[src/rtl/nand10_match_filter.sv]
// Qualifies the active-low NAND10 output into a debounced MATCH with
// programmable assert/release run lengths, edge pulses and a saturating event count.
module nand10_match_filter #(
  parameter int unsigned ON_CYCLES  = 4,
  parameter int unsigned OFF_CYCLES = 2,
  parameter int unsigned CNT_WIDTH  = 4,
  parameter int unsigned EV_WIDTH   = 8
) (
  input  logic                CK,
  input  logic                CD,
  input  logic                CE,
  input  logic                ZN,
  input  logic                EVCLR,
  output logic                MATCH,
  output logic                MRISE,
  output logic                MFALL,
  output logic                PEND,
  output logic [EV_WIDTH-1:0] EVCNT
);

  typedef enum logic [1:0] {IDLE, QUAL, ACTIVE, DROP} state_t;

  localparam logic [CNT_WIDTH:0] ON_N  = (CNT_WIDTH+1)'(ON_CYCLES);
  localparam logic [CNT_WIDTH:0] OFF_N = (CNT_WIDTH+1)'(OFF_CYCLES);

  state_t               state, state_nxt;
  logic                 s;
  logic [CNT_WIDTH-1:0] cnt, cnt_nxt;
  logic [CNT_WIDTH:0]   cnt_inc;
  logic                 rise, fall;

  // One extra bit so the equality test against the run length cannot alias.
  assign cnt_inc = {1'b0, cnt} + (CNT_WIDTH+1)'(1);

  always_comb begin
    state_nxt = state;
    cnt_nxt   = cnt;
    rise      = 1'b0;
    fall      = 1'b0;
    case (state)
      IDLE: begin
        cnt_nxt = '0;
        if (s) begin
          if (ON_CYCLES == 1) begin
            state_nxt = ACTIVE;
            rise      = 1'b1;
          end else begin
            state_nxt = QUAL;
            cnt_nxt   = CNT_WIDTH'(1);
          end
        end
      end
      QUAL: begin
        if (!s) begin
          state_nxt = IDLE;
          cnt_nxt   = '0;
        end else if (cnt_inc == ON_N) begin
          state_nxt = ACTIVE;
          cnt_nxt   = '0;
          rise      = 1'b1;
        end else begin
          cnt_nxt = cnt_inc[CNT_WIDTH-1:0];
        end
      end
      ACTIVE: begin
        cnt_nxt = '0;
        if (!s) begin
          if (OFF_CYCLES == 1) begin
            state_nxt = IDLE;
            fall      = 1'b1;
          end else begin
            state_nxt = DROP;
            cnt_nxt   = CNT_WIDTH'(1);
          end
        end
      end
      DROP: begin
        if (s) begin
          state_nxt = ACTIVE;
          cnt_nxt   = '0;
        end else if (cnt_inc == OFF_N) begin
          state_nxt = IDLE;
          cnt_nxt   = '0;
          fall      = 1'b1;
        end else begin
          cnt_nxt = cnt_inc[CNT_WIDTH-1:0];
        end
      end
      default: begin
        state_nxt = IDLE;
        cnt_nxt   = '0;
      end
    endcase
  end

  always_ff @(posedge CK) begin
    if (CD) begin
      s     <= 1'b0;
      state <= IDLE;
      cnt   <= '0;
      MATCH <= 1'b0;
      MRISE <= 1'b0;
      MFALL <= 1'b0;
      PEND  <= 1'b0;
      EVCNT <= '0;
    end else begin
      // Pulses self-clear even while CE is low so they stay one CK cycle wide.
      MRISE <= 1'b0;
      MFALL <= 1'b0;
      if (CE) begin
        s     <= ~ZN;
        state <= state_nxt;
        cnt   <= cnt_nxt;
        MATCH <= (state_nxt == ACTIVE) || (state_nxt == DROP);
        PEND  <= (state_nxt == QUAL) || (state_nxt == DROP);
        MRISE <= rise;
        MFALL <= fall;
      end
      if (EVCLR)
        EVCNT <= (CE && rise) ? EV_WIDTH'(1) : '0;
      else if (CE && rise && (EVCNT != '1))
        EVCNT <= EVCNT + EV_WIDTH'(1);
    end
  end

endmodule

[config.mk]
export PLATFORM = ihp-sg13g2
export DESIGN_NAME = nand10_match_filter
export DESIGN_NICKNAME = d
export VERILOG_FILES = /design/src/rtl/nand10_match_filter.sv
export SDC_FILE = /design/constraint.sdc
export NUM_CORES = 1
export LEC_CHECK = 0
export BUFFER_PORTS_ARGS = -buffer_cell sg13g2_buf_2
export CAP_MARGIN = 25
export CORE_AREA = 20 20 83 86
export DETAILED_ROUTE_END_ITERATION = 16
export DIE_AREA = 0 0 103 106
export PLACE_DENSITY = 0.69
export SYNTH_ARGS = -nofsm -noshare
export SYNTH_HDL_FRONTEND = slang
export SYNTH_SLANG_ARGS = --single-unit
[constraint.sdc]
create_clock -name CK -period 1 [get_ports CK]
set_input_delay 0.15 -clock CK [delete_from_list [all_inputs] [get_ports CK]]
set_output_delay 0.15 -clock CK [all_outputs]
set_load 0.005 [all_outputs]
# Word-level counts from Yosys, hierarchy flattened
# Index checks and enable logic that the tools add are counted.
# totals
rom_bits	0
ram_bits	0
elab_cells	51
regBits	19
latch_bits	0
memories	0
out_inout_bits	12
# op_classes
shift	0
n_mul	0
bitwise	3
n_mux	21
order_cmp	0
n_eq_ne	9
div	0
n_addsub	2
reduce_logical	8
# op_table
operator	count
4-bit two-way mux	4
8-bit two-way mux	2
4-bit one-hot mux with 4 select lines	1
2-bit two-way mux	6
8-bit by 1-bit adder with 8-bit output (second input constant)	1
2-bit equality test (second input constant)	4
8-bit inequality test (second input constant)	1
2-bit one-hot mux with 4 select lines	1
1-bit two-way mux	7
4-bit by 1-bit adder with 5-bit output (second input constant)	1
5-bit by 2-bit equality test with 1-bit output (second input constant)	1
5-bit by 3-bit equality test with 1-bit output (second input constant)	1
2-bit by 1-bit equality test with 1-bit output (second input constant)	2
4-bit OR reduction	1
1-bit inverter	3
1-bit logical AND	2
2-bit logical NOT	1
1-bit logical OR	2
2-bit nonzero test	1
2-bit OR reduction	1

# Logic depth before layout (Yosys ltp)
# Gate-level depths: netlist of run 1.
# depth
ltp_word	9
ltp_mapped	7

# Least setup slack after synthesis of run 1
# Ideal clock, no wire load.
# synth_path
path_type	reg-to-reg
start	reg s
end	reg EVCNT[5]
stages_incl_launch_ff	7
arrival_time_ns	0.919
setup_ns	0.120
period_less_slack_ns	1.039
required_ns	0.880
n_path_buf	1
slack_ns	-0.039
path_cell_list	dfrbpq_1 nor2b_2 nand4_1 buf_4 nor3_2 mux2_1 nor2b_1
# synth_between
elab_chain_len	5
# synth_lines
element	line_no	text
from (decl)	27	logic s;
from (signal assigned)	111	s <= ~ZN;
1-bit two-way mux	54	if (!s) begin
1-bit two-way mux	40	case (state)
1-bit logical AND (2 in series)	121	else if (CE && rise && (EVCNT != '1))
2-bit nonzero test (no line)	-	
to (signal assigned)	120	EVCNT <= (CE && rise) ? EV_WIDTH'(1) : '0;
to (signal assigned)	122	EVCNT <= EVCNT + EV_WIDTH'(1);
to (decl)	18	output logic [EV_WIDTH-1:0] EVCNT
# No other way between the ends.
# A chain may end at the register's enable or synchronous reset.

# Final worst setup path of run 1
# layout_path
start	reg s
end	reg EVCNT[6]
# Same word-level chain as after synthesis.

==> results of run 1 <==
==> registers in the layout, summed over array words and instances, names as in the netlist <==
name	cells
EVCNT	8
cnt	4
MATCH	1
MFALL	1
MRISE	1
PEND	1
s	1
==> critical path, stage by stage (launching register included) <==
cell	delay [ps]
dfrbpq_2	200
nor2b_2	110
nand4_1	120
buf_4	120
nor4_2	190
and2_1	130
nor3_1	40
==> kinds of logic (layout without fill, tap and decap cells) <==
group / after synthesis / after routing
other: 1 / 17
multiplexers: 2 / 2
flip-flops: 17 / 17
buffers and inverters: 11 / 59
XOR/XNOR: 4 / 4
AO/OA/AOI/OAI: 20 / 20
AND/OR/NAND/NOR: 55 / 55
==> cells in the mapped netlist, types with 2 or more instances <==
cell	count	area share, %
xnor2_1	4	3.4
nand2_1	10	4.2
dfrbpq_1	17	48
mux2_1	2	2.1
nand3_1	4	2.1
nand4_1	2	1.3
nand2b_1	3	1.6
or2_1	2	1.1
inv_1	7	2.2
nor2_1	12	5.1
a21oi_1	9	4.7
and2_1	5	2.6
nor2b_1	4	2.1
o21ai_1	8	4.2
buf_1	2	0.84
or4_1	2	1.7
nor3_1	5	2.6
nor3_2	2	1.9
a22oi_1	2	1.3
==> per-layer routing <==
| layer | up-vias | share of wire [%] | GRT usage (%) |
|---|---|---|---|
| Metal4 | 2 | 5.1 | 0 |
| Metal1 | 494 | - | - |
| Metal5 | - | 0.18 | 0 |
| Metal3 | 38 | 40 | 6.39 |
| Metal2 | 379 | 55 | 12.1 |
==> stage by stage <==
step	cells	cell area, um^2	total power [mW]	utilization [%]
detailed placement	159	2100	0.998	55.6
CTS	169	2170	1.26	57.6
global route	174	2260	1.30	59.9
global placement	159	2100	0.997	55.6
floorplan	126	1850	0.980	-
finish	174	2260	1.26	59.9
==> final timing paths <==
path	endpoint	slack, ps	cells past startpoint
setup / recovery	EVCNT[6]	-30	6
hold / removal	EVCNT[0]	130	2
setup reg to reg	EVCNT[6]	-30	6
hold reg to reg	EVCNT[7]	320	2
==> final cells by class <==
class / count / share of cell area [%]
repair buffers: 44 / 16.7
clock buffers: 5 / 2.01
inverters: 7 / 1.69
clock inverters: 3 / 0.722
tie cells: 17 / 5.46
flip-flops and latches: 17 / 37.2
multi-input cells: 81 / 36.3
==> power groups by stage <==
stage                     clock network [mW]  logic, mW  registers [mW]
final                                  0.267     0.0630           0.925
after floorplan                            0     0.0369           0.943
after detailed placement                   0     0.0581           0.940
after global routing                   0.300     0.0720           0.923
after CTS                              0.274     0.0594           0.924
after global placement                     0     0.0571           0.940
==> what timing repair did <==
item	in CTS	in global routing
setup buffers	2	6
pin swaps	6	11
endpoints found under the setup margin	4	13
hold endpoints to repair	0	0
gates resized for setup	0	10
==> metrics.yaml, run 1 <==
timing:
  fin_crit_ps: 1030
  drv_fanout: 0
  drv_slew: 0
  setup_viol: 3
  tightest_slew_ps: 172
  hold_violations: 0
  max_freq_mhz: 966
  worst_clock_skew_ps: 18.1
  setup_ws_ps: -34.7
  rsz0062_at_grt: "true"
  fin_crit_sh_pct: 103
  setup-tns-final_ps: -86.8
  holdWs_ps: 133
  maxSlewHeadroom_pct: 93.1
yosys:
  synthMuxAreaShare_pct: 2.11
  ys_seq_elements: 17
  synth.distinct_cells: 27
  netlist_instances: 110
  synth_top_flop_cell: "dfrbpq_1"
  synth_comb_area_leader: "simple AND/OR/NAND/NOR gates"
  yosys_warnings: 1
  synth.avg_cell_area_um2: 15.7
  ys_seq_area_share_pct: 48.3
  syn_area_um2: 1720
  synth_simple_gate_area_share_pct: 29.6
  synth_compound_area_share_pct: 10.9
  synth-xor-area-share_pct: 3.37
power_and_ir_drop:
  leakagePower_nw: 105
  combPwrFrac_pct: 5.0
  p_seq_share_pct: 73.7
  clockPowerShare_pct: 21.3
  swShare_pct: 16.0
  ir_worst_vdd_v: 0.00536
  power.switching_uw: 201
  powerDensity_nw_per_um2: 555
  internal_power_mw: 1.05
clock_network:
  path_clk_slew_ps: 70
  tritoncts: "done"
  htreeDepth: 2
  cts.sinks: 17
  clockBufferDepth: 2
  holdBufCountCts: 0
  cts-root-buf: "buf_2"
  cts_buffers: 5
  insertion_delay_ps: 200
floorplanning:
  start_util_pct: 45.7
  die_area_um2: 10900
  core_area_um2: 3770
  n_tap_cell: 0
  die_w_um: 103
  io_pins: 17
  fp.dieH_um: 106
  rows: 16
routing:
  metal4_length_um: 167
  postRouteWirelength_um: 3290
  vias: 913
  drt-wirelength-per-cell_um: 18.9
  via_per_inst: 5.25
  initialDrtViolationCount: 68
  route.metal3.wl_um: 1300
  antenna_left: 0
  drc_errors: 0
  metal2_length_um: 1810
  firstDrtPassIters: 4
critical_path:
  end_kind: "register"
  critical_path_class: "reg -> reg"
  crit_start: "s"
  setup.worst_path.start_class: "register"
  rr_startpoint: "s"
  cp.arrival_ps: 1100
  critPathRequiredTime_ps: 1060
  path_max_fanout: 8
cells_and_area:
  layout_commonest_cell: "buf_2"
  regArea_um2: 840
  drive_gt1_share_pct: 23.6
  multi_input_area_um2: 820
  diodes: 0
  nFillCells: 211
  final_cell_mix: "buf_2, buf_1, tiehi"
  areaGrowthSynthToFinish_pct: 31.2
  nets: 178
global_route:
  antenna_found_initial: 0
  grt.overflow.total: 0
  grt_pass1_vias: 888
  grt_max_degree: 9
  grt.total_usage_pct: 4.41
  grt_pass1_wl_um: 5210
hold_path:
  min-delay-start: "CD"
  min_path_type: "in -> reg"
placed_design:
  hpwlAfterDp_um: 2450
  finalWeightedCongestion: 0.472
  portBuffers: 16
  post-place-ws_ps: -15.3
outcome:
  status: "complete, but fails checks"
  violations: "setup timing"
flow_run:
  cap_violations: 0
No activity file was read; power rests on OpenSTA's default activity.
==> run 2: changes to the inputs <==
--- a/config.mk
+++ b/config.mk
@@ -10,7 +10,7 @@
 export CORE_AREA = 20 20 83 86
 export DETAILED_ROUTE_END_ITERATION = 16
 export DIE_AREA = 0 0 103 106
-export PLACE_DENSITY = 0.69
+export PLACE_DENSITY = 0.66
 export SYNTH_ARGS = -nofsm -noshare
 export SYNTH_HDL_FRONTEND = slang
 export SYNTH_SLANG_ARGS = --single-unit
==> constraint.sdc (replaced) <==
create_clock -name CK -period 1.03 [get_ports CK]
set_input_delay 0.1545 -clock CK [delete_from_list [all_inputs] [get_ports CK]]
set_output_delay 0.1545 -clock CK [all_outputs]
set_load 0.005 [all_outputs]
==> metrics.yaml, run 2 (synthesis results as in run 1) <==
outcome:
  status: "completed"
global_route:
  grt.overflow.total: 0  # unchanged
  grt_max_degree: 9  # unchanged
  grt_pass1_wl_um: 5010  # -3.7%
  grt_pass1_vias: 902  # +1.6%
  antenna_found_initial: 0  # unchanged
  grt.total_usage_pct: 4.27  # -0.14 points
critical_path:
  rr_startpoint: "s"
  crit_top_cell: "buf_4"
  timing.rr.end: "EVCNT[0]"
  crit_chain: "nor2b_2 > nand4_1 > buf_4 > buf_4 > nor2_2 > mux2_1 > a21oi_2"
  critPathRequiredTime_ps: 1090  # +30 ps
  path_max_fanout: 7  # -1
  crit_slowest_cell: "dfrbpq_2"
  setup.worst_path.start_class: "register"
  reg2reg_slack_ps: 3  # +40 ps
  cp.arrival_ps: 1090  # about the same
  cpLargestDelayFamily: "simple AND/OR/NAND/NOR gates"
  end_kind: "register"
  critPathBufInv: 2  # +1
  reg2reg_depth: 7  # +1
  critical_path_class: "reg -> reg"
  slowest_delay_ps: 200  # about the same
timing:
  rsz0062_at_grt: "true"
  setup_viol: 0  # -3
  fin_crit_sh_pct: 99.7  # -3.8 points
  holdWs_ps: 130  # -2.17 ps
  maxSlewHeadroom_pct: 92.8  # -0.34 points
  drv_slew: 0  # unchanged
  drv_fanout: 0  # unchanged
  tightest_slew_ps: 181  # +8.43 ps
  worst_clock_skew_ps: 11.6  # -6.41 ps
  hold_violations: 0  # unchanged
  max_freq_mhz: 974  # +0.77%
  fin_crit_ps: 1030  # -7.88 ps
routing:
  antenna_left: 0  # unchanged
  vias: 866  # -5.1%
  initialDrtViolationCount: 43  # -37%
  firstDrtPassIters: 4  # unchanged
  drt-wirelength-per-cell_um: 18.0  # -4.4%
  route.metal3.wl_um: 1360  # +4.8%
  drc_errors: 0  # unchanged
  metal4_length_um: 86  # -49%
  postRouteWirelength_um: 3050  # -7.2%
  metal2_length_um: 1600  # -12%
  via_per_inst: 5.12  # -2.3%
cells_and_area:
  post-route-util_pct: 58.0  # -1.9 points
  top_register: "EVCNT"
  multi_input_area_um2: 806  # -1.8%
  drive_gt1_share_pct: 18.3  # -5.2 points
  final_cell_mix: "buf_2, buf_1, tiehi"
  nets: 173  # -2.8%
  nFillCells: 219  # +3.8%
  regArea_um2: 835  # -0.65%
  top_regs: "EVCNT x8, cnt x4"
  areaGrowthSynthToFinish_pct: 27.1
  largest_reg_flops: 8  # unchanged
  diodes: 0  # unchanged
power_and_ir_drop:
  power.switching_uw: 186  # -7.2%
  swShare_pct: 15.4  # -0.58 points
  p_seq_share_pct: 74.3  # +0.6 points
  clockPowerShare_pct: 20.8  # -0.5 points
  internal_power_mw: 1.02  # -3.1%
  ir_worst_vdd_v: 0.00432  # -19%
  leakagePower_nw: 106  # +1.2%
  combPwrFrac_pct: 4.9  # about the same
  powerDensity_nw_per_um2: 552  # -0.63%
floorplanning:
  core_area_um2: 3770  # unchanged
  fp.dieH_um: 106  # unchanged
  start_util_pct: 45.7  # unchanged
  n_tap_cell: 0  # unchanged
  rows: 16  # unchanged
  io_pins: 17  # unchanged
  die_area_um2: 10900  # unchanged
  die_w_um: 103  # unchanged
clock_network:
  holdBufCountCts: 0  # unchanged
  path_clk_slew_ps: 60  # about the same
  cts.sinks: 17  # unchanged
  tritoncts: "done"
  cts-root-buf: "buf_2"
  htreeDepth: 2  # unchanged
  insertion_delay_ps: 190  # about the same
  clockBufferDepth: 2  # unchanged
  cts_buffers: 5  # unchanged
hold_path:
  min-delay-start: "CD"
  hold_path_end: "MATCH"
  worstHoldPathCells: 2  # unchanged
  min_path_type: "in -> reg"
flow_run:
  cap_violations: 0  # unchanged
placed_design:
  finalWeightedCongestion: 0.481  # +2.0%
  portBuffers: 16  # unchanged
  hpwlAfterDp_um: 2360  # -3.8%
[run 2: changes by cell type in the layout (fill, tap and decap cells not counted), sizes merged]
| cell | delta |
|---|---|
| buf | -5 |
[run 2: layout make-up]
class                           count  share of cell area [%]
Sequential cell                    17                    38.1
Multi-Input combinational cell     81                    36.8
Timing Repair Buffer               39                    14.9
Tie cell                           17                    5.63
Clock buffer                        5                    2.07
Inverter                            7                    1.74
Clock inverter                      3                   0.746
[run 2: per-stage QoR]
step / TNS, ps / cell area (um^2) / setup slack (ps) / cells / power [mW]
after global placement: 0 / 2090 / 34.5 / 159 / 0.968
after global routing: -520 / 2190 / -99.0 / 169 / 1.25
after detailed placement: 0 / 2090 / 12.4 / 159 / 0.969
after CTS: 0 / 2150 / 0.505 / 167 / 1.21
after floorplan: 0 / 1840 / 11.8 / 126 / 0.950
final: 0 / 2190 / 3.19 / 169 / 1.21
[run 2: power groups by stage]
stage | combinational [mW] | clock (mW) | sequential [mW]
after global routing | 0.0681 | 0.290 | 0.895
after floorplan | 0.0358 | 0 | 0.914
after CTS | 0.0580 | 0.260 | 0.896
final | 0.0594 | 0.252 | 0.897
after global placement | 0.0569 | 0 | 0.911
after detailed placement | 0.0578 | 0 | 0.911
[run 2: worst max path at each step]
stage / depth (start not counted) / end / startpoint
global placement: 7 / EVCNT[6] / CE
floorplan: 6 / EVCNT[5] / s
CTS: 6 / EVCNT[7] / cnt[2]
global route: 6 / EVCNT[7] / s
finish: 7 / EVCNT[0] / s
detailed placement: 7 / EVCNT[6] / CE
[run 2: timing repair]
action / in CTS / in global routing
setup buffers: 0 / 2
hold endpoints to repair: 0 / 0
resized for setup: 0 / 4
setup endpoints to repair: 0 / 12
[run 2: per-layer routing]
layer   vias to the layer above  global-route usage [%]  part of all wire [%]
Metal1                      481                       -                     -
Metal2                      365                    11.2                    52
Metal3                       18                    6.58                    45
Metal4                        2                       0                   2.8
Metal5                        -                       0                 0.066
